This run uses the ASAP7 PDK with modified .lib files. The gates' delay, capacitance and power values were changed, so the results differ from those of the original ASAP7. The other PDK files (.lef, .gds, wire RC) are unchanged.

===== config.mk =====
export PLATFORM = asap7
export DESIGN_NAME = mem_access_sequencer_flat
export DESIGN_NICKNAME = d
export VERILOG_FILES = /design/src/rtl/mem_access_sequencer_if.sv /design/src/rtl/mem_access_sequencer.sv /design/src/flat_wrapper.sv
export SDC_FILE = /design/constraint.sdc
export NUM_CORES = 1
export LEC_CHECK = 0
export ABC_AREA = 1
export BUFFER_PORTS_ARGS = -buffer_cell BUFx2_ASAP7_75t_R
export CORE_MARGIN = 2.5
export CORE_UTILIZATION = 56
export CORNER = WC
export CTS_CLUSTER_DIAMETER = 50
export CTS_CLUSTER_SIZE = 28
export DETAILED_ROUTE_END_ITERATION = 8
export GPL_TIMING_DRIVEN = 0
export PLACE_DENSITY = 0.84
export REMOVE_ABC_BUFFERS = 1
export SETUP_SLACK_MARGIN = 20.0
export SYNTH_ARGS = -nofsm -noshare
export SYNTH_HDL_FRONTEND = slang
export SYNTH_SLANG_ARGS = --single-unit
export WC_NLDM_LIB_FILES = /design/modified/asap7sc7p5t_AO_RVT_SS_nldm_211120.lib /design/modified/asap7sc7p5t_INVBUF_RVT_SS_nldm_220122.lib /design/modified/asap7sc7p5t_OA_RVT_SS_nldm_211120.lib /design/modified/asap7sc7p5t_SIMPLE_RVT_SS_nldm_211120.lib /design/modified/asap7sc7p5t_SEQ_RVT_SS_nldm_220123.lib

===== constraint.sdc =====
# times in ps, capacitances in fF
create_clock -name Clk -period 531 [get_ports Clk]
set_clock_uncertainty 20 [all_clocks]
set_input_delay 159.3 -clock Clk [delete_from_list [all_inputs] [get_ports Clk]]
set_output_delay 159.3 -clock Clk [all_outputs]
set_load 0.5 [all_outputs]

===== src/rtl/mem_access_sequencer_if.sv =====
// Purpose : load/store handshake bundle between ControlUnit, the sequencer and
//           the DataPath MAR/MDR/ram.
// Signals : req, op3[5:0], addr_lo[1:0], MFC        requester/ram -> sequencer
//           MAR_Enable, MDR_Enable, MDR_Mux_select,
//           RAM_enable, RAM_OpCode[5:0], busy,
//           done, trap, tt[2:0]                     sequencer -> datapath/ControlUnit
// Modports: slave  = sequencer side
//           master = ControlUnit/ram side
interface mem_access_sequencer_if;
    logic       req;
    logic [5:0] op3;
    logic [1:0] addr_lo;
    logic       MFC;
    logic       MAR_Enable;
    logic       MDR_Enable;
    logic       MDR_Mux_select;
    logic       RAM_enable;
    logic [5:0] RAM_OpCode;
    logic       busy;
    logic       done;
    logic       trap;
    logic [2:0] tt;

    modport slave (
        input  req, op3, addr_lo, MFC,
        output MAR_Enable, MDR_Enable, MDR_Mux_select, RAM_enable, RAM_OpCode,
               busy, done, trap, tt
    );

    modport master (
        output req, op3, addr_lo, MFC,
        input  MAR_Enable, MDR_Enable, MDR_Mux_select, RAM_enable, RAM_OpCode,
               busy, done, trap, tt
    );
endinterface


===== src/rtl/mem_access_sequencer.sv =====
// Purpose : multi-cycle load/store sequencer. Latches the SPARC op3 on a request,
//           checks legality and alignment, strobes MAR/MDR, holds RAM_enable until
//           the ram raises MFC, captures load data into MDR and pulses done.
//           Bad accesses pulse trap with a trap type instead of touching RAM.
// Ports   : Clk      system clock, rising edge
//           RESET_n  asynchronous active-low reset
//           bus      mem_access_sequencer_if.slave (request, MFC, strobes, status)
// Params  : TIMEOUT_CYCLES  WAIT_MFC cycles before a timeout trap
//           CNT_W           wait counter width, must hold TIMEOUT_CYCLES-1
// Config  : MEM_TIMEOUT_EN  when defined, a stuck WAIT_MFC traps with tt=3;
//                           when undefined, WAIT_MFC waits indefinitely.
module mem_access_sequencer #(
    parameter int unsigned TIMEOUT_CYCLES = 16,
    parameter int unsigned CNT_W          = 5
) (
    input  logic                  Clk,
    input  logic                  RESET_n,
    mem_access_sequencer_if.slave bus
);

    localparam int unsigned OP_W = 6;
    localparam int unsigned TT_W = 3;

    localparam logic [TT_W-1:0] TT_NONE      = TT_W'(0);
    localparam logic [TT_W-1:0] TT_MISALIGN  = TT_W'(1);
    localparam logic [TT_W-1:0] TT_ILLEGAL   = TT_W'(2);
    localparam logic [TT_W-1:0] TT_TIMEOUT   = TT_W'(3);

    // Parameter sanity: the counter must be able to reach TIMEOUT_CYCLES-1.
    if (TIMEOUT_CYCLES < 2 || TIMEOUT_CYCLES > (32'd1 << CNT_W)) begin : g_param_check
        $error("mem_access_sequencer: TIMEOUT_CYCLES does not fit CNT_W");
    end

    typedef enum logic [2:0] {
        S_IDLE,
        S_MAR_LD,
        S_WAIT_MFC,
        S_CAPTURE,
        S_DONE,
        S_TRAP
    } state_e;

    state_e            state_q, state_d;
    logic [OP_W-1:0]   op_q, op_d;
    logic [TT_W-1:0]   tt_q, tt_d;

    logic mar_en_q, mar_en_d;
    logic mdr_en_q, mdr_en_d;
    logic mux_sel_q, mux_sel_d;
    logic ram_en_q, ram_en_d;
    logic busy_q, busy_d;
    logic done_q, done_d;
    logic trap_q, trap_d;

    // Classification of the incoming op3.
    logic op_legal_c;
    logic op_word_c;
    logic op_half_c;

    always_comb begin
        op_legal_c = 1'b1;
        op_word_c  = 1'b0;
        op_half_c  = 1'b0;
        case (bus.op3)
            6'b000000, 6'b000100:             op_word_c  = 1'b1;
            6'b000010, 6'b000110, 6'b001010:  op_half_c  = 1'b1;
            6'b000001, 6'b000101, 6'b001001:  op_legal_c = 1'b1;
            default:                          op_legal_c = 1'b0;
        endcase
    end

    // Misaligned: word needs addr_lo==00, half needs addr_lo[0]==0.
    logic misaligned_c;
    assign misaligned_c = (op_word_c && (bus.addr_lo != 2'b00)) ||
                          (op_half_c && bus.addr_lo[0]);

`ifdef MEM_TIMEOUT_EN
    logic [CNT_W-1:0] cnt_q, cnt_d;
`endif

    // State / latch registers.
    always_ff @(posedge Clk or negedge RESET_n) begin
        if (!RESET_n) begin
            state_q <= S_IDLE;
            op_q    <= '0;
            tt_q    <= TT_NONE;
        end else begin
            state_q <= state_d;
            op_q    <= op_d;
            tt_q    <= tt_d;
        end
    end

`ifdef MEM_TIMEOUT_EN
    // Wait counter.
    always_ff @(posedge Clk or negedge RESET_n) begin
        if (!RESET_n) begin
            cnt_q <= '0;
        end else begin
            cnt_q <= cnt_d;
        end
    end
`endif

    // Next-state logic.
    always_comb begin
        state_d = state_q;
        op_d    = op_q;
        tt_d    = TT_NONE;
`ifdef MEM_TIMEOUT_EN
        cnt_d   = cnt_q;
`endif
        case (state_q)
            S_IDLE: begin
                if (bus.req) begin
                    op_d = bus.op3;
                    if (!op_legal_c) begin
                        state_d = S_TRAP;
                        tt_d    = TT_ILLEGAL;
                    end else if (misaligned_c) begin
                        state_d = S_TRAP;
                        tt_d    = TT_MISALIGN;
                    end else begin
                        state_d = S_MAR_LD;
                    end
                end
            end
            S_MAR_LD: begin
                state_d = S_WAIT_MFC;
`ifdef MEM_TIMEOUT_EN
                cnt_d   = '0;
`endif
            end
            S_WAIT_MFC: begin
                if (bus.MFC) begin
                    // op3[2] distinguishes st/stb/sth from the loads.
                    state_d = op_q[2] ? S_DONE : S_CAPTURE;
`ifdef MEM_TIMEOUT_EN
                end else if (cnt_q == CNT_W'(TIMEOUT_CYCLES - 1)) begin
                    state_d = S_TRAP;
                    tt_d    = TT_TIMEOUT;
                end else begin
                    cnt_d   = cnt_q + CNT_W'(1);
`endif
                end
            end
            S_CAPTURE: state_d = S_DONE;
            S_DONE:    state_d = S_IDLE;
            S_TRAP:    state_d = S_IDLE;
            default:   state_d = S_IDLE;
        endcase
    end

    // Output decode from the upcoming state, so the registered strobes line up with it.
    always_comb begin
        mar_en_d  = (state_d == S_MAR_LD);
        mdr_en_d  = ((state_d == S_MAR_LD) && op_d[2]) || (state_d == S_CAPTURE);
        mux_sel_d = (state_d == S_CAPTURE);
        ram_en_d  = (state_d == S_WAIT_MFC) || (state_d == S_CAPTURE);
        busy_d    = (state_d != S_IDLE);
        done_d    = (state_d == S_DONE);
        trap_d    = (state_d == S_TRAP);
    end

    // Output registers; async reset drops every strobe immediately.
    always_ff @(posedge Clk or negedge RESET_n) begin
        if (!RESET_n) begin
            mar_en_q  <= 1'b0;
            mdr_en_q  <= 1'b0;
            mux_sel_q <= 1'b0;
            ram_en_q  <= 1'b0;
            busy_q    <= 1'b0;
            done_q    <= 1'b0;
            trap_q    <= 1'b0;
        end else begin
            mar_en_q  <= mar_en_d;
            mdr_en_q  <= mdr_en_d;
            mux_sel_q <= mux_sel_d;
            ram_en_q  <= ram_en_d;
            busy_q    <= busy_d;
            done_q    <= done_d;
            trap_q    <= trap_d;
        end
    end

    assign bus.MAR_Enable     = mar_en_q;
    assign bus.MDR_Enable     = mdr_en_q;
    assign bus.MDR_Mux_select = mux_sel_q;
    assign bus.RAM_enable     = ram_en_q;
    assign bus.RAM_OpCode     = op_q;
    assign bus.busy           = busy_q;
    assign bus.done           = done_q;
    assign bus.trap           = trap_q;
    assign bus.tt             = tt_q;

endmodule


===== src/flat_wrapper.sv =====
// flat-port wrapper written by rule: the top's interface ports become plain ports
module mem_access_sequencer_flat 
#(
    parameter int unsigned TIMEOUT_CYCLES = 16,
    parameter int unsigned CNT_W          = 5
)
  (Clk, RESET_n, bus_req, bus_op3, bus_addr_lo, bus_MFC, bus_MAR_Enable, bus_MDR_Enable, bus_MDR_Mux_select, bus_RAM_enable, bus_RAM_OpCode, bus_busy, bus_done, bus_trap, bus_tt);
  mem_access_sequencer_if bus_i ();
  input  logic Clk;
  input  logic RESET_n;
  input wire logic [$bits(bus_i.req)-1:0] bus_req;
  input wire logic [$bits(bus_i.op3)-1:0] bus_op3;
  input wire logic [$bits(bus_i.addr_lo)-1:0] bus_addr_lo;
  input wire logic [$bits(bus_i.MFC)-1:0] bus_MFC;
  output wire logic [$bits(bus_i.MAR_Enable)-1:0] bus_MAR_Enable;
  output wire logic [$bits(bus_i.MDR_Enable)-1:0] bus_MDR_Enable;
  output wire logic [$bits(bus_i.MDR_Mux_select)-1:0] bus_MDR_Mux_select;
  output wire logic [$bits(bus_i.RAM_enable)-1:0] bus_RAM_enable;
  output wire logic [$bits(bus_i.RAM_OpCode)-1:0] bus_RAM_OpCode;
  output wire logic [$bits(bus_i.busy)-1:0] bus_busy;
  output wire logic [$bits(bus_i.done)-1:0] bus_done;
  output wire logic [$bits(bus_i.trap)-1:0] bus_trap;
  output wire logic [$bits(bus_i.tt)-1:0] bus_tt;
  assign bus_i.req = bus_req;
  assign bus_i.op3 = bus_op3;
  assign bus_i.addr_lo = bus_addr_lo;
  assign bus_i.MFC = bus_MFC;
  assign bus_MAR_Enable = bus_i.MAR_Enable;
  assign bus_MDR_Enable = bus_i.MDR_Enable;
  assign bus_MDR_Mux_select = bus_i.MDR_Mux_select;
  assign bus_RAM_enable = bus_i.RAM_enable;
  assign bus_RAM_OpCode = bus_i.RAM_OpCode;
  assign bus_busy = bus_i.busy;
  assign bus_done = bus_i.done;
  assign bus_trap = bus_i.trap;
  assign bus_tt = bus_i.tt;
  mem_access_sequencer #(.TIMEOUT_CYCLES(TIMEOUT_CYCLES), .CNT_W(CNT_W)) u_core (.Clk(Clk), .RESET_n(RESET_n), .bus(bus_i));
endmodule

===== asap7_excerpts/config.mk =====
# From asap7/config.mk (excerpt)
# The design's config.mk overrides what is set with ?=.
export DONT_USE_CELLS          = *x1p*_ASAP7* *xp*_ASAP7*
export DONT_USE_CELLS          += SDF* ICG*
export IO_PLACER_H             ?= M4
export IO_PLACER_V             ?= M5
export PLACE_DENSITY ?= 0.60
export MIN_ROUTING_LAYER       ?= M2
export MIN_CLK_ROUTING_LAYER   ?= M4
export MAX_ROUTING_LAYER       ?= M7

===== asap7_excerpts/tech.lef =====
# From asap7/lef/asap7_tech_1x_201209.lef (excerpt)
LAYER M1
  TYPE ROUTING ;
  DIRECTION VERTICAL ;
  PITCH 0.036 ;
  WIDTH 0.018 ;
END M1
LAYER M2
  TYPE ROUTING ;
  DIRECTION HORIZONTAL ;
  WIDTH 0.018 ;
  PITCH 0.045 0.036 ;
END M2
LAYER M3
  TYPE ROUTING ;
  DIRECTION VERTICAL ;
  PITCH 0.036 ;
  WIDTH 0.018 ;
END M3
LAYER M4
  TYPE ROUTING ;
  DIRECTION HORIZONTAL ;
  PITCH 0.048 ;
  WIDTH 0.024 ;
END M4
LAYER M5
  TYPE ROUTING ;
  DIRECTION VERTICAL ;
  PITCH 0.048 ;
  WIDTH 0.024 ;
END M5
LAYER M6
  TYPE ROUTING ;
  DIRECTION HORIZONTAL ;
  PITCH 0.064 ;
  WIDTH 0.032 ;
END M6
LAYER M7
  TYPE ROUTING ;
  DIRECTION VERTICAL ;
  PITCH 0.064 ;
  WIDTH 0.032 ;
  TYPE ROUTING ;
  DIRECTION VERTICAL ;
END M7
# From asap7/lef/asap7sc7p5t_28_R_1x_220121a.lef (excerpt)
SITE asap7sc7p5t
  CLASS CORE ;
  SIZE 0.054 BY 0.270 ;
END asap7sc7p5t

===== asap7_excerpts/setRC.tcl =====
# From asap7/setRC.tcl (excerpt)
# kohm/um and fF/um, for estimates until the routed wires are extracted.
set_layer_rc -layer M2 -resistance 4.62311E-02 -capacitance 1.84542E-01
set_layer_rc -layer M3 -resistance 3.63251E-02 -capacitance 1.53955E-01
set_layer_rc -layer M4 -resistance 2.03083E-02 -capacitance 1.89434E-01
set_layer_rc -layer M5 -resistance 1.93005E-02 -capacitance 1.71593E-01
set_layer_rc -layer M6 -resistance 1.18619E-02 -capacitance 1.76146E-01
set_layer_rc -layer M7 -resistance 1.25311E-02 -capacitance 1.47030E-01
set_wire_rc -signal -resistance 3.23151E-02 -capacitance 1.73323E-01
set_wire_rc -clock -resistance 5.13971E-02 -capacitance 1.44549E-01

===== asap7_excerpts/modified/cells.lib =====
/* modified .lib: these are not the original PDK's values */
/* Excerpt of the modified library that the flow read. Cells: for some kinds of gate, the type with
   the most instances after synthesis (run 1). It also covers part of the worst setup path after
   synthesis (run 1). Some of that path's arcs have their delay table, with only the index points
   near the path's slews and loads. Further tables are examples, with their first few index points
   only. Units and nominal conditions, the same in each file, are given once. Everything else is
   left out. */
/* /design/modified/asap7sc7p5t_AO_RVT_SS_nldm_211120.lib (modified) */
library (asap7sc7p5t_AO_RVT_SS_nldm_211120) {
  delay_model : table_lookup;
  capacitive_load_unit (1,ff);
  leakage_power_unit : "1pW";
  time_unit : "1ps";
  voltage_unit : "1V";
  nom_voltage : 0.63;
  lu_table_template (delay_template_7x7_x1) {
    variable_1 : input_net_transition;
    variable_2 : total_output_net_capacitance;
  }
  power_lut_template (power_template_7x7_x1) {
    variable_1 : input_transition_time;
    variable_2 : total_output_net_capacitance;
  }
  cell (AO21x1_ASAP7_75t_R) {
    area : 0.08748;
    leakage_power () {
      value : 2856.07;
    }
    pin (Y) {
      direction : output;
      function : "(A1 * A2) + (B)";
      timing () {
        related_pin : "A1";
        timing_sense : positive_unate;
        timing_type : combinational;
        cell_rise (delay_template_7x7_x1) {
          index_1 ("5, 10, 20");
          index_2 ("0.72, 1.44, 2.88");
          values ( \
            "34.0973, 41.3529, 54.7207", \
            "35.8421, 43.1021, 56.4679", \
            "39.2169, 46.4295, 59.7997" \
          );
        }
      }
      internal_power () {
        related_pin : "B";
        when : "(!A1 * !A2)";
        rise_power (power_template_7x7_x1) {
          index_1 ("5, 10");
          index_2 ("0.72, 1.44, 2.88");
          values ( \
            "0.103209, 0.106595, 0.109182", \
            "0.10022, 0.103736, 0.106568" \
          );
        }
      }
    }
    pin (A1) {
      direction : input;
      capacitance : 0.421895;
    }
    pin (A2) {
      direction : input;
      capacitance : 0.433167;
    }
    pin (B) {
      direction : input;
      capacitance : 0.433896;
    }
  }
}
/* /design/modified/asap7sc7p5t_INVBUF_RVT_SS_nldm_220122.lib (modified) */
library (asap7sc7p5t_INVBUF_RVT_SS_nldm_211120) {
  lu_table_template (delay_template_7x7_x1) {
    variable_1 : input_net_transition;
    variable_2 : total_output_net_capacitance;
  }
  power_lut_template (power_template_7x7_x1) {
    variable_1 : input_transition_time;
    variable_2 : total_output_net_capacitance;
  }
  cell (BUFx3_ASAP7_75t_R) {
    area : 0.08748;
    leakage_power () {
      value : 2828.85;
    }
    pin (Y) {
      direction : output;
      function : "A";
      timing () {
        related_pin : "A";
        timing_sense : positive_unate;
        timing_type : combinational;
        cell_rise (delay_template_7x7_x1) {
          index_1 ("5, 10, 20");
          index_2 ("1.44, 2.88, 5.76");
          values ( \
            "26.367, 30.9725, 39.1358", \
            "28.5295, 33.1153, 41.2943", \
            "33.1146, 37.6701, 45.8377" \
          );
        }
      }
    }
    pin (A) {
      direction : input;
      capacitance : 0.558322;
    }
  }
  cell (INVx1_ASAP7_75t_R) {
    area : 0.04374;
    leakage_power () {
      value : 1103.17;
    }
    pin (Y) {
      direction : output;
      function : "!A";
      timing () {
        related_pin : "A";
        timing_sense : negative_unate;
        timing_type : combinational;
        cell_fall (delay_template_7x7_x1) {
          index_1 ("20, 40");
          index_2 ("0.72, 1.44");
          values ( \
            "12.522, 16.2274", \
            "16.8851, 22.1215" \
          );
        }
      }
      internal_power () {
        related_pin : "A";
        rise_power (power_template_7x7_x1) {
          index_1 ("5, 10, 20");
          index_2 ("0.72, 1.44");
          values ( \
            "0.105466, 0.107094", \
            "0.102451, 0.104772", \
            "0.0989968, 0.100601" \
          );
        }
      }
    }
    pin (A) {
      direction : input;
      capacitance : 0.630855;
    }
  }
}
/* /design/modified/asap7sc7p5t_OA_RVT_SS_nldm_211120.lib (modified) */
library (asap7sc7p5t_OA_RVT_SS_nldm_211120) {
  lu_table_template (delay_template_7x7_x1) {
    variable_1 : input_net_transition;
    variable_2 : total_output_net_capacitance;
  }
  cell (OAI21x1_ASAP7_75t_R) {
    area : 0.11664;
    leakage_power () {
      value : 1622.83;
    }
    pin (Y) {
      direction : output;
      function : "(!A1 * !A2) + (!B)";
      timing () {
        related_pin : "A2";
        timing_sense : negative_unate;
        timing_type : combinational;
        cell_rise (delay_template_7x7_x1) {
          index_1 ("10, 20, 40, 80");
          index_2 ("0.72, 1.44, 2.88, 5.76");
          values ( \
            "19.4842, 24.9848, 35.9343, 57.68", \
            "22.5065, 28.0341, 38.936, 60.7929", \
            "27.389, 33.6402, 45.0682, 66.811", \
            "33.9433, 41.8278, 55.3762, 78.9386" \
          );
        }
      }
    }
    pin (A1) {
      direction : input;
      capacitance : 0.915134;
    }
    pin (A2) {
      direction : input;
      capacitance : 0.778187;
    }
    pin (B) {
      direction : input;
      capacitance : 1.03913;
    }
  }
}
/* /design/modified/asap7sc7p5t_SIMPLE_RVT_SS_nldm_211120.lib (modified) */
library (asap7sc7p5t_SIMPLE_RVT_SS_nldm_211120) {
  lu_table_template (delay_template_7x7_x1) {
    variable_1 : input_net_transition;
    variable_2 : total_output_net_capacitance;
  }
  cell (AND2x4_ASAP7_75t_R) {
    area : 0.1458;
    leakage_power () {
      value : 5013.78;
    }
    pin (Y) {
      direction : output;
      function : "(A * B)";
      timing () {
        related_pin : "A";
        timing_sense : positive_unate;
        timing_type : combinational;
        cell_rise (delay_template_7x7_x1) {
          index_1 ("5, 10");
          index_2 ("2.88, 5.76, 11.52");
          values ( \
            "33.4181, 40.2878, 52.4336", \
            "35.145, 41.9964, 54.1573" \
          );
        }
      }
    }
    pin (A) {
      direction : input;
      capacitance : 0.733666;
    }
    pin (B) {
      direction : input;
      capacitance : 0.704452;
    }
  }
  cell (NAND2x1_ASAP7_75t_R) {
    area : 0.08748;
    leakage_power () {
      value : 1162.69;
    }
    pin (Y) {
      direction : output;
      function : "(!A) + (!B)";
      timing () {
        related_pin : "B";
        timing_sense : negative_unate;
        timing_type : combinational;
        cell_rise (delay_template_7x7_x1) {
          index_1 ("10, 20, 40, 80");
          index_2 ("0.72, 1.44");
          values ( \
            "13.9611, 18.9133", \
            "17.548, 22.3197", \
            "23.1055, 29.3877", \
            "30.7731, 39.3122" \
          );
        }
      }
    }
    pin (A) {
      direction : input;
      capacitance : 0.860156;
    }
    pin (B) {
      direction : input;
      capacitance : 0.859733;
    }
  }
  cell (NAND3x1_ASAP7_75t_R) {
    area : 0.16038;
    pin (Y) {
      direction : output;
      function : "(!A) + (!B) + (!C)";
      timing () {
        related_pin : "A";
        timing_sense : negative_unate;
        timing_type : combinational;
        cell_fall (delay_template_7x7_x1) {
          index_1 ("40, 80");
          index_2 ("0.72, 1.44");
          values ( \
            "17.8964, 22.6275", \
            "22.1788, 28.7532" \
          );
        }
      }
    }
    pin (A) {
      direction : input;
      capacitance : 1.12093;
    }
    pin (B) {
      direction : input;
      capacitance : 1.08913;
    }
    pin (C) {
      direction : input;
      capacitance : 1.04093;
    }
  }
  cell (NOR2x1_ASAP7_75t_R) {
    area : 0.08748;
    leakage_power () {
      value : 2164.05;
    }
    pin (Y) {
      direction : output;
      function : "(!A * !B)";
    }
    pin (A) {
      direction : input;
      capacitance : 0.752164;
    }
    pin (B) {
      direction : input;
      capacitance : 0.764523;
    }
  }
  cell (NOR3x1_ASAP7_75t_R) {
    area : 0.16038;
    pin (Y) {
      direction : output;
      function : "(!A * !B * !C)";
      timing () {
        related_pin : "C";
        timing_sense : negative_unate;
        timing_type : combinational;
        cell_rise (delay_template_7x7_x1) {
          index_1 ("5, 10");
          index_2 ("1.44, 2.88");
          values ( \
            "32.4062, 45.8248", \
            "34.7758, 48.2335" \
          );
        }
      }
    }
    pin (A) {
      direction : input;
      capacitance : 0.98932;
    }
    pin (B) {
      direction : input;
      capacitance : 0.959;
    }
    pin (C) {
      direction : input;
      capacitance : 0.922904;
    }
  }
  cell (OR2x2_ASAP7_75t_R) {
    area : 0.08748;
    leakage_power () {
      value : 2362.32;
    }
    pin (Y) {
      direction : output;
      function : "(A) + (B)";
      timing () {
        related_pin : "A";
        timing_sense : positive_unate;
        timing_type : combinational;
        cell_rise (delay_template_7x7_x1) {
          index_1 ("5, 10, 20");
          index_2 ("1.44, 2.88");
          values ( \
            "37.3716, 44.9734", \
            "40.0694, 47.6639", \
            "45.1811, 52.756" \
          );
        }
      }
    }
    pin (A) {
      direction : input;
      capacitance : 0.548719;
    }
    pin (B) {
      direction : input;
      capacitance : 0.564712;
    }
  }
  cell (TIEHIx1_ASAP7_75t_R) {
    area : 0.04374;
    leakage_power () {
      value : 0.947957;
    }
    pin (H) {
      direction : output;
      function : "1";
    }
  }
}
/* /design/modified/asap7sc7p5t_SEQ_RVT_SS_nldm_220123.lib (modified) */
library (asap7sc7p5t_SEQ_RVT_SS_nldm_220123) {
  lu_table_template (delay_template_7x7) {
    variable_1 : input_net_transition;
    variable_2 : total_output_net_capacitance;
  }
  power_lut_template (passive_power_template_7x1) {
    variable_1 : input_transition_time;
  }
  cell (DFFASRHQNx1_ASAP7_75t_R) {
    area : 0.37908;
    leakage_power () {
      value : 4364.79;
    }
    pin (QN) {
      direction : output;
      function : "IQN";
      timing () {
        related_pin : "CLK";
        timing_sense : non_unate;
        timing_type : rising_edge;
        cell_rise (delay_template_7x7) {
          index_1 ("5, 10, 20");
          index_2 ("0.72, 1.44");
          values ( \
            "67.87, 75.1877", \
            "69.5278, 76.8587", \
            "72.8743, 80.2122" \
          );
        }
      }
    }
    pin (CLK) {
      direction : input;
      capacitance : 0.455681;
      internal_power () {
        when : "(!D * !RESETN * !SETN * !QN)";
        rise_power (passive_power_template_7x1) {
          index_1 ("5, 10, 20");
          values ( \
            "0.312034, 0.309723, 0.306063" \
          );
        }
      }
    }
    pin (D) {
      direction : input;
      capacitance : 0.554202;
    }
    pin (RESETN) {
      direction : input;
      capacitance : 0.739226;
    }
    pin (SETN) {
      direction : input;
      capacitance : 1.07773;
    }
    ff (IQN,IQNN) {
      clear : "!SETN";
      clocked_on : "CLK";
      next_state : "!D";
      preset : "!RESETN";
    }
  }
}

The following results are with the modified .lib, not the original.
Word level (Yosys, flattened, before mapping)
Cells that the tools add are included.
- register bits after elaboration: 19
- word-level logic and storage cells: 55
- bits of input ports: 12
- output and inout port bits: 16
- reduce and logical (&&, ||, !) cells: 14
- equal/unequal tests: 15
- muxes and demuxes: 15
- operators by type and width (kind ; count):
    $mux W3 ; 10
    $eq A6 B3 Y1 const B ; 3
    $eq A3 B2 Y1 const B ; 4
    $eq A6 B4 Y1 const B ; 2
    $pmux W3 S4 ; 1
    $reduce_or A8 Y1 ; 1
    $eq A3 B1 Y1 const B ; 2
    $eq A3 B3 Y1 const B ; 2
    $eq A6 B1 Y1 const B ; 1
    $eq A6 B2 Y1 const B ; 1
    $logic_not A6 Y1 ; 1
    $mux W1 ; 4
    $logic_and A1 B1 Y1 ; 3
    $logic_not A3 Y1 ; 1
    $logic_or A1 B1 Y1 ; 3
    $reduce_bool A3 Y1 ; 1
    $reduce_or A3 Y1 ; 1
    $reduce_and A2 Y1 ; 1
    $reduce_bool A2 Y1 ; 1
    $reduce_or A2 Y1 ; 1

Longest topological paths before layout
Gate-level depths: netlist (run 1).
- depth in word-level cells: 12
- depth in mapped cells: 10
- gate-level depth less buffers: 10

Least setup slack after synthesis (run 1)
OpenSTA, ideal clock, no wires.
- path kind: input -> register
- from: input bus_op3[4]
- to: register u_core.mdr_en_q (netlist: u_core.bus.MDR_Enable)
- setup slack: 113.7 ps
- buffers on the path: 0
- arrival: 362.6 ps
- data required time: 476.3 ps
- library setup time: 34.7 ps
- cell stages on the path: 7
- path through: NOR3x1 -> OAI21x1 -> NAND2x1 -> INVx1 -> OAI21x1 -> NAND3x1 -> OAI21x1
- word-level cells in the longest chain between the ends: 12
- elaborated cells on any way between the ends: 25
- those cells by class: eq/ne (9); mux (7); reduce/logical (9)
- RTL lines (item ; line ; text):
    from (decl) ; flat_wrapper.sv:12 ; input wire logic [$bits(bus_i.op3)-1:0] bus_op3;
    $eq A6 B2 Y1 (tied with other cells) ; mem_access_sequencer.sv:64 ; case (bus.op3)
    $reduce_or A3 Y1 / $reduce_or A2 Y1 (equally long branches) ; - ;
    $mux W1 ; mem_access_sequencer.sv:64 ;
    $logic_and A1 B1 Y1, on equally long branches ; mem_access_sequencer.sv:75, mem_access_sequencer.sv:74 ;
    $logic_or A1 B1 Y1 ; mem_access_sequencer.sv:74 ; assign misaligned_c = (op_word_c && (bus.addr_lo != 2'b00)) ||
    $mux W3 ; mem_access_sequencer.sv:120 ; end else if (misaligned_c) begin
    $mux W3 (*) ; mem_access_sequencer.sv:117 ; if (!op_legal_c) begin
    $mux W3 (*) ; mem_access_sequencer.sv:115 ; if (bus.req) begin
    $pmux W3 S4 (*) ; mem_access_sequencer.sv:113 ; case (state_q)
    $eq A3 B1 Y1 ; mem_access_sequencer.sv:157 ; mdr_en_d = ((state_d == S_MAR_LD) && op_d[2]) || (state_d == S_CAPTURE);
    $logic_and A1 B1 Y1 ; mem_access_sequencer.sv:157 ;
    $logic_or A1 B1 Y1 (*) ; mem_access_sequencer.sv:157 ;
    net u_core.mdr_en_d ; mem_access_sequencer.sv:48 ; logic mdr_en_q, mdr_en_d;
    to (signal assigned) ; mem_access_sequencer.sv:177 ; mdr_en_q <= mdr_en_d;
    to (decl) ; mem_access_sequencer.sv:48 ;
The timed path passes the listed nets; every way through them passes the cells marked *.
A chain may end at the register's enable or synchronous reset.

Worst setup path in the final report (run 1)
- from: register u_core.ram_en_q (netlist: u_core.bus.RAM_enable)
- to: output bus_RAM_enable
- RTL lines (item ; line ; text):
    from (decl) ; mem_access_sequencer.sv:50 ; logic ram_en_q, ram_en_d;
    from (signal assigned) ; mem_access_sequencer.sv:179 ; ram_en_q <= ram_en_d;
    to (decl) ; flat_wrapper.sv:18 ; output wire logic [$bits(bus_i.RAM_enable)-1:0] bus_RAM_enable;
No word-level cell between the ends.

The excerpt's cells in the synthesized netlist (run 1)
- cells by type (library cell ; count ; area (sq um)):
    INVx1 ; 24 ; 1.050
    DFFASRHQNx1 ; 17 ; 6.444
    AO21x1 ; 7 ; 0.612
    NAND2x1 ; 6 ; 0.525
    AND2x4 ; 4 ; 0.583
    BUFx3 ; 4 ; 0.350
    NAND3x1 ; 3 ; 0.481
    OAI21x1 ; 3 ; 0.350
    NOR2x1 ; 3 ; 0.262
    NOR3x1 ; 1 ; 0.160
    OR2x2 ; 1 ; 0.087
    TIEHIx1 ; 1 ; 0.044
    types not in the excerpt (13) ; 26 ; 2.683
    total ; 100 ; 13.632

Worst setup path after synthesis (run 1), arc by arc
OpenSTA, ideal clock, no wires.
- path kind: input -> register
- arrival at the input port: 159.3 ps
- arc by arc (library cell ; pins ; edge in and out ; slew at the input (ps) ; load (fF) ; cell delay (ps)):
    NOR3x1 ; C->Y ; fall->rise ; 0.0 ; 2.16 ; 36.7
    OAI21x1 ; B->Y ; rise->fall ; 61.0 ; 0.86 ; 30.6
    NAND2x1 ; B->Y ; fall->rise ; 32.6 ; 1.40 ; 26.4
    INVx1 ; A->Y ; rise->fall ; 30.8 ; 0.78 ; 15.2
    OAI21x1 ; A2->Y ; fall->rise ; 15.1 ; 3.53 ; 42.4
    NAND3x1 ; A->Y ; rise->fall ; 73.3 ; 1.41 ; 27.4
    OAI21x1 ; A2->Y ; fall->rise ; 33.9 ; 0.55 ; 24.5
- arrival: 362.6 ps
- data required time: 476.3 ps
- setup slack: 113.7 ps

The following results are with the modified .lib, not the original.
==> results of run 1 <==
## where the power goes
| group | internal [mW] | switching (mW) | total [mW] |
|---|---|---|---|
| Clock | 0.00475 | 0.00927 | 0.0140 |
| Sequential | 0.0634 | 0.00515 | 0.0686 |
| Combinational | 0.0312 | 0.0271 | 0.0584 |
| Total | 0.0994 | 0.0415 | 0.141 |
## cells by family (layout without fill, tap and decap cells)
| group | Yosys count | in the layout | share of synthesized area [%] |
|---|---|---|---|
| AO/OA/AOI/OAI | 13 | 13 | 9.52 |
| buffers and inverters | 39 | 59 | 17.5 |
| AND/OR/NAND/NOR | 29 | 29 | 25.0 |
| other | 2 | 18 | 0.642 |
| flip-flops | 17 | 17 | 47.3 |
## worst max-delay path: stages (launching register included)
cell and delay, ps:
DFFASRHQNx1 110, INVx1 25, BUFx2 37
## how the worst max path moves through the flow
stage | slack, ps | depth (start not counted) | start | endpoint
6_report | 98 | 2 | u_core.bus.RAM_enable | bus_RAM_enable
5_1_grt | 85 | 2 | u_core.bus.RAM_enable | bus_RAM_enable
4_1_cts | 94 | 2 | u_core.bus.RAM_enable | bus_RAM_enable
3_5_place_dp | 56 | 8 | bus_op3[5] | u_core.bus.MDR_Enable
3_3_place_gp | 55 | 8 | bus_op3[5] | u_core.bus.MDR_Enable
2_1_floorplan | 114 | 7 | bus_op3[4] | u_core.bus.MDR_Enable
## routing by layer
| layer | up-vias | global-route usage [%] |
|---|---|---|
| M2 | 414 | 5.19 |
| M4 | 22 | 1.84 |
| M6 | 0 | 0 |
| M5 | 0 | 1.53 |
| M3 | 46 | 5.99 |
| M1 | 332 | - |
| M7 | - | 0 |
## sequential cells by signal, indices dropped and copies added, names as in the netlist
signal / count
u_core.bus.RAM_OpCode: 6
u_core.bus.tt: 2
u_core.state_q: 2
u_core.bus.MAR_Enable: 1
u_core.bus.MDR_Enable: 1
u_core.bus.MDR_Mux_select: 1
u_core.bus.RAM_enable: 1
u_core.bus.busy: 1
u_core.bus.done: 1
u_core.bus.trap: 1
## layout make-up
class	instances	area, um^2	share of cell area, %
flip-flops and latches	17	6.44	39.2
multi-input cells	42	4.71	28.6
repair buffers	26	1.90	11.5
clock inverters	1	0.0583	0.355
tie cells	18	0.787	4.79
clock buffers	3	0.219	1.33
inverters	29	1.34	8.16
well taps	34	0.991	6.03
## placed cells by master (no fill, tap or decap), drive strengths merged
cell type and n:
DFFASRHQN 17, TIELO 1, OR3 1, AND3 2
AND2 8, AO21 8, INV 30, NAND2 9
AOI21 2, NAND3 3, TIEHI 17, NOR3 1
OAI21 3, BUF 29, NOR2 4, OR2 1
==> results.toml, run 1 <==
[timing]
hold_viol = 0
tightest_slew_ps = 139
setup-tns-final_ps = 0
setup_violations = 0
relSlewSlack_pct = 56.5
maxSlewViolCount = 0
finalWorstSetupSlack_ps = 98.5
min_period_ps = 433
rsz0062_at_grt = "false"
post-route-period-util_pct = 81.5
max_freq_ghz = 2.31
hold_slack_ps = 76.4

[cells_and_area]
fin_util_pct = 73.7
nFillCells = 118
nNetsFinal = 149
area_delta_synth_final_pct = 20.6
insertedDiodeCount = 0
final_cells = 170
layout-drive-gt1-share_pct = 36.8
final_cell_area_um2 = 16.4

[pwr]
peakVddDrop_mv = 3.64
p_leak_nw = 182
power.density_nw_per_um2 = 8570
finalPower_mw = 0.141

[detailed_routing]
drt_iter0_markers = 14
vias = 814
vias_per_cell = 4.79
routedWlPerCell_um = 1.35
dr.pass1.iters = 3
top_layer = "M5"
wl_um = 230
ant_nets = 0
m4_length_um = 28
drc = 0
wl_m3_um = 115
wirelength_m2_um = 67

[place]
place.gp.congestion = 0.484
hpwl_um = 201
pre_cts_ws_ps = 55.6
dp.cells = 166
placed_area_um2 = 16.2
io_buffers = 26

[worst_setup_path]
worst-path-max-fanout = 3
crit_arrival_ps = 253
worstRegToRegCells = 7
cp.required_ps = 352
r2r_slack_ps = 170
critPathLaunchType = "flop"
critPathKind = "flop to primary output"
rr_endpoint = "u_core.bus.busy"
cp-end-kind = "primary output"
r2r_start = "u_core.state_q[2]"

[logic_synthesis]
synthDistinctLibCells = 25
ys.warnings.count = 1
synth_cells = 100
avgSynthCellArea_um2 = 0.136
yosys.area.top_type_share_pct = 47.3
synthTopCellsByCount = "24 x INVx1, 17 x DFFASRHQNx1, 7 x AO21x1"
synth.cell_area_um2 = 13.6
synth_flop_cell = "DFFASRHQNx1"
synth_top_cell_by_area = "DFFASRHQNx1"
synthTopCellsByArea = "DFFASRHQNx1 47%, INVx1 7.7%, AO21x1 4.5%"
synth-seq-area-share_pct = 47.3
ys_seq_elements = 17
async_flop_share_pct = 100
yosys.cell_count.top_type = "INVx1"

[cts]
post_cts_resize_count = 0
cts_tree = "done"
clockRootBuffer = "BUFx2"
clkTransAtPathRegs_ps = 57
numCtsBuffers = 3
postCtsSetupBuffers = 0
cts-htree-levels = 1
clkSinkCount = 17
clock_latency_ps = 81
ctsHoldBuffers = 0
clock_tree.buffer_depth = 2

[floorplan]
rows = 17
die-height_um = 9.93
start_util_pct = 61.1
fp.coreArea_um2 = 22.3
fp.dieW_um = 9.93
pin_count = 28
dieArea_um2 = 98.7

[global_routing]
grt_start_max_net_pins = 18
track_usage_pct = 2.97
overflow = 0
first_global_vias = 758
grt_pass1_wl_um = 369

[job]
drv_cap = 0

[hold_path]
hold_class = "input port to async pin"

[outcome]
outcome = "finished clean"
Power figures use the tool's default switching activity.
==> run 2, diff against run 1 <==
--- a/config.mk
+++ b/config.mk
@@ -8,13 +8,13 @@
 export ABC_AREA = 1
 export BUFFER_PORTS_ARGS = -buffer_cell BUFx2_ASAP7_75t_R
 export CORE_MARGIN = 2.5
-export CORE_UTILIZATION = 56
+export CORE_UTILIZATION = 52
 export CORNER = WC
 export CTS_CLUSTER_DIAMETER = 50
 export CTS_CLUSTER_SIZE = 28
 export DETAILED_ROUTE_END_ITERATION = 8
 export GPL_TIMING_DRIVEN = 0
-export PLACE_DENSITY = 0.84
+export PLACE_DENSITY = 0.79
 export REMOVE_ABC_BUFFERS = 1
 export SETUP_SLACK_MARGIN = 20.0
 export SYNTH_ARGS = -nofsm -noshare
==> constraint.sdc (replaced) <==
# times in ps, capacitances in fF
create_clock -name Clk -period 440 [get_ports Clk]
set_clock_uncertainty 20 [all_clocks]
set_input_delay 132 -clock Clk [delete_from_list [all_inputs] [get_ports Clk]]
set_output_delay 132 -clock Clk [all_outputs]
set_load 0.5 [all_outputs]
The following results are with the modified .lib, not the original.
==> results.toml, run 2 (synthesized netlist as in run 1, its figures left out) <==
[detailed_routing]
dr.pass1.iters = 2
ant_nets = 0
wl_um = 237
vias = 810
routedWlPerCell_um = 1.37
vias_per_cell = 4.68
drc = 0
drt_iter0_markers = 21

[cells_and_area]
final_common_cell = "BUFx2"
largest_reg_flops = 6
area_delta_synth_final_pct = 21.7
nNetsFinal = 150
insertedDiodeCount = 0
layout_common_cells = "29 x BUFx2, 24 x INVx1, 17 x DFFASRHQNx1, 17 x TIEHIx1, 7 x AO21x1"
layout-drive-gt1-share_pct = 37.2

[timing]
hold_viol = 0
rsz0062_at_grt = "false"
setup_violations = 0
maxSlewViolCount = 0
min_period_ps = 395
finalWorstSetupSlack_ps = 44.6
post-route-period-util_pct = 89.9
tightest_slew_ps = 140
relSlewSlack_pct = 56.1
max_freq_ghz = 2.53
setup-tns-final_ps = 0

[global_routing]
grt_pass1_wl_um = 378
overflow = 0
grt_start_max_net_pins = 18
first_global_vias = 822
track_usage_pct = 2.94

[cts]
clockRootBuffer = "BUFx2"
clkSinkCount = 17
cts_tree = "done"
clock_latency_ps = 81
clock_tree.buffer_depth = 2
post_cts_resize_count = 0
numCtsBuffers = 3
cts-htree-levels = 1
clkTransAtPathRegs_ps = 58
ctsHoldBuffers = 0

[worst_setup_path]
worst-path-max-fanout = 3
critPathKind = "flop to primary output"
crit_arrival_ps = 243
cp.required_ps = 288
cp-end-kind = "primary output"
critPathLaunchType = "flop"

[floorplan]
start_util_pct = 55.3
fp.coreArea_um2 = 24.7
dieArea_um2 = 102
fp.dieW_um = 10.1
rows = 18
die-height_um = 10.1
pin_count = 28

[pwr]
peakVddDrop_mv = 5.24
p_leak_nw = 183
power.density_nw_per_um2 = 10300
finalPower_mw = 0.171

[place]
io_buffers = 26
place.gp.congestion = 0.475
hpwl_um = 208
pre_cts_ws_ps = -12.6

[outcome]
outcome = "finished clean"

[job]
drv_cap = 0

[hold_path]
hold_class = "input port to async pin"
==> run 2: metal layers <==
layer  routed length [um]  GRT usage [%]
M2                     73           4.79
M3                    102           5.34
M4                     37           2.21
M5                     23           2.35
M6                      0              0
M7                      0              0
==> run 2: timing repair <==
action,in CTS,in global routing
setup endpoints to repair,0,1
setup buffers,0,1
endpoints found under the hold margin,0,0
==> run 2: power by group <==
part / internal, mW / total (mW) / leakage [nW] / switching [mW]
clock network: 0.00574 / 0.0170 / 3.93 / 0.0112
registers: 0.0765 / 0.0825 / 39.9 / 0.00594
logic: 0.0385 / 0.0717 / 139 / 0.0330
total: 0.121 / 0.171 / 183 / 0.0502
==> run 2: critical path, stage by stage (launching register included) <==
cell,delay (ps)
DFFASRHQNx1,102
INVx1,23
BUFx2,37
==> run 2: area by class of cell <==
type                    instances  area (um^2)
clock inverters                 1       0.0583
repair buffers                 27         1.98
multi-input cells              42         4.71
tie cells                      18        0.787
inverters                      29         1.34
fillers                       142         8.08
well taps                      36         1.05
flip-flops and latches         17         6.44
clock buffers                   3        0.219
==> run 2: per-stage QoR <==
| step | util [%] | hold WS [ps] | area (um^2) | instances |
|---|---|---|---|---|
| final | 67.3 | 49.4 | 16.6 | 173 |
| after global routing | 67.3 | 46.9 | 16.6 | 173 |
| after CTS | 66.9 | 49.1 | 16.5 | 172 |
| after detailed placement | 65.8 | 88.3 | 16.2 | 168 |
| after global placement | 65.8 | 87.8 | 16.2 | 168 |
| after floorplan | - | 86.3 | 13.3 | 106 |
==> run 2: worst paths after layout <==
path / slack [ps] / depth (start not counted) / endpoint / startpoint
worst min register to register: 87 / 2 / u_core.bus.RAM_OpCode[5] / u_core.bus.RAM_OpCode[5]
worst min-delay path: 49 / 1 / u_core.bus.busy / RESET_n
worst max-delay path: 45 / 2 / bus_RAM_enable / u_core.bus.RAM_enable
worst max register to register: 49 / 8 / u_core.bus.busy / u_core.bus.RAM_enable
min in group Clk: 69 / 3 / u_core.bus.MDR_Enable / bus_op3[2]
max in group asynchronous: 313 / 1 / u_core.bus.RAM_OpCode[0] / RESET_n
==> run 3, diff against run 2 <==
--- a/config.mk
+++ b/config.mk
@@ -5,10 +5,10 @@
 export SDC_FILE = /design/constraint.sdc
 export NUM_CORES = 1
 export LEC_CHECK = 0
-export ABC_AREA = 1
 export BUFFER_PORTS_ARGS = -buffer_cell BUFx2_ASAP7_75t_R
+export CAP_MARGIN = 40
 export CORE_MARGIN = 2.5
-export CORE_UTILIZATION = 52
+export CORE_UTILIZATION = 51
 export CORNER = WC
 export CTS_CLUSTER_DIAMETER = 50
 export CTS_CLUSTER_SIZE = 28
The following results are with the modified .lib, not the original.
==> results.toml, run 3 <==
[worst_setup_path]
worstRegToRegCells = 5
cp.required_ps = 288
critPathLaunchType = "flop"
path_cells = "INVx2, BUFx2"
critPathTopFamily = "flip-flops"
critPathKind = "flop to primary output"
cpMaxStageDelayCell = "DFFASRHQNx1"
cp-end-kind = "primary output"
worst_path_largest_cell_delay_ps = 105
cp-startpoint = "u_core.bus.RAM_enable"
r2r_start = "u_core.state_q[2]"
rr_endpoint = "u_core.bus.MAR_Enable"
crit_arrival_ps = 248
crit_buf_inv = 2
worst-path-max-fanout = 4
r2r_slack_ps = 46

[pwr]
p_leak_nw = 159
clkPwrFrac_pct = 10.3
comb_power_share_pct = 39.1
power.density_nw_per_um2 = 10800
intPower_mw = 0.123
p_seq_share_pct = 50.5
p_switching_mw = 0.0448
finalPower_mw = 0.168
peakVddDrop_mv = 4.49
power.switching_fraction_pct = 26.8

[timing]
max_freq_ghz = 2.50
maxSlewViolCount = 0
hold_viol = 0
setup_violations = 0
post-route-period-util_pct = 90.9
setup-tns-final_ps = 0
tightest_slew_ps = 140
finalWorstSetupSlack_ps = 40.0
rsz0062_at_grt = "false"
relSlewSlack_pct = 56.1
min_period_ps = 400

[cells_and_area]
regArea_um2 = 6.44
insertedDiodeCount = 0
layout-drive-gt1-share_pct = 38.3
area_delta_synth_final_pct = 25.6
nNetsFinal = 141
final_common_cell = "BUFx2"
final_cells = 162
multiInputGateArea_um2 = 4.11
layout_common_cells = "30 x BUFx2, 22 x INVx1, 17 x DFFASRHQNx1, 17 x TIEHIx1, 8 x AO21x1"
nFillCells = 124
largest_reg_flops = 6
fin_util_pct = 69.7

[detailed_routing]
wirelength_m2_um = 69
vias_per_cell = 4.82
wl_um = 232
drc = 0
vias = 781
dr.pass1.iters = 4
routedWlPerCell_um = 1.43
drt_iter0_markers = 36
m4_length_um = 33
wl_m3_um = 106
ant_nets = 0

[global_routing]
first_global_vias = 741
grt_pass1_wl_um = 363
overflow = 0
grt_start_max_net_pins = 18
track_usage_pct = 2.90

[floorplan]
die-height_um = 9.93
fp.coreArea_um2 = 22.3
dieArea_um2 = 98.5
pin_count = 28
fp.dieW_um = 9.93
start_util_pct = 55.5
rows = 17

[logic_synthesis]
synthTopCellsByArea = "DFFASRHQNx1 52%, INVx1 8.1%, AO21x1 5.7%"
ys_seq_elements = 17
yosys.area.top_type_share_pct = 52.1
yosys.cell_count.top_type = "INVx1"
synthDistinctLibCells = 21
synth-seq-area-share_pct = 52.1
avgSynthCellArea_um2 = 0.136
synth.cell_area_um2 = 12.4
synth_flop_cell = "DFFASRHQNx1"
ys.warnings.count = 1
async_flop_share_pct = 100
synth_top_cell_by_area = "DFFASRHQNx1"
synth_cells = 91
synthTopCellsByCount = "23 x INVx1, 17 x DFFASRHQNx1, 8 x AO21x1, 8 x BUFx2"

[outcome]
outcome = "finished clean"

[place]
place.gp.congestion = 0.489
dp.cells = 158
io_buffers = 26
pre_cts_ws_ps = -16.4
hpwl_um = 203

[cts]
cts_tree = "done"
clockRootBuffer = "BUFx2"
numCtsBuffers = 3
cts-htree-levels = 1
clkSinkCount = 17
clock_tree.buffer_depth = 2
clock_latency_ps = 78
clkTransAtPathRegs_ps = 53

[hold_path]
hold_class = "input port to async pin"

[job]
drv_cap = 0
-- run 3: cell count changes in the layout (fill, tap and decap cells not counted), sizes merged, moves of 3 or more --
cell and delta:
NAND2 -3, OA21 +5, NOR2 -3, INV -7
-- run 3: power by group through the flow --
stage               sequential, mW  clock (mW)  combinational (mW)
floorplan                   0.0851           0              0.0462
global route                0.0855      0.0186              0.0696
detailed placement          0.0863           0              0.0663
CTS                         0.0846      0.0175              0.0666
global placement            0.0856           0              0.0654
finish                      0.0847      0.0173              0.0656
-- run 3: worst register-to-register path, delay by kind of cell (launching register included) --
family | cells | stage delay, ps
AND/OR/NAND/NOR | 3 | 172
flip-flops | 1 | 112
AO/OA/AOI/OAI | 2 | 71
-- run 3: worst max path at each step --
| stage | endpoint | slack [ps] | depth (start not counted) |
|---|---|---|---|
| 2_1_floorplan | u_core.bus.MAR_Enable | 39 | 4 |
| 3_3_place_gp | u_core.bus.MAR_Enable | -12 | 5 |
| 3_5_place_dp | u_core.bus.MAR_Enable | -16 | 5 |
| 4_1_cts | bus_RAM_enable | 29 | 2 |
| 5_1_grt | bus_RAM_enable | 30 | 2 |
| 6_report | bus_RAM_enable | 40 | 2 |
-- run 3: routing by layer --
layer,vias to the layer above,part of all wire [%],track usage (%)
M6,0,0,0
M2,399,30,4.69
M4,19,14,2.53
M3,41,46,5.41
M7,-,0,0
M1,322,-,-
M5,0,9.5,1.78
-- run 3: layout make-up --
| class | instances | area share [%] |
|---|---|---|
| Clock buffer | 4 | 1.88 |
| Inverter | 23 | 6.57 |
| Multi-Input combinational cell | 40 | 26.5 |
| Sequential cell | 17 | 41.5 |
| Tap cell | 34 | 6.38 |
| Tie cell | 18 | 5.07 |
| Timing Repair Buffer | 26 | 12.2 |
-- run 3: logic make-up (layout without fill, tap and decap cells) --
group                  count (synthesis)  after routing  share of synthesized area (%)
AOI/OAI and AO/OA                     15             15                           11.7
buffers and inverters                 32             53                           14.0
DFF                                   17             17                           52.1
other                                  2             18                          0.707
and+or+nand+nor                       25             25                           21.6
-- run 3: what timing repair did --
item / CTS / global route
setup buffers: 0 / 0
endpoints found under the setup margin: 0 / 1
hold buffers: 0 / 0
gates resized for setup: 0 / 1
-- run 3: metrics by stage --
stage | hold WS (ps) | instance area [um^2]
2_1_floorplan | 84.6 | 12.3
4_1_cts | 52.9 | 15.5
5_1_grt | 52.5 | 15.5
3_5_place_dp | 86.7 | 15.2
3_3_place_gp | 85.4 | 15.2
6_report | 53.2 | 15.5
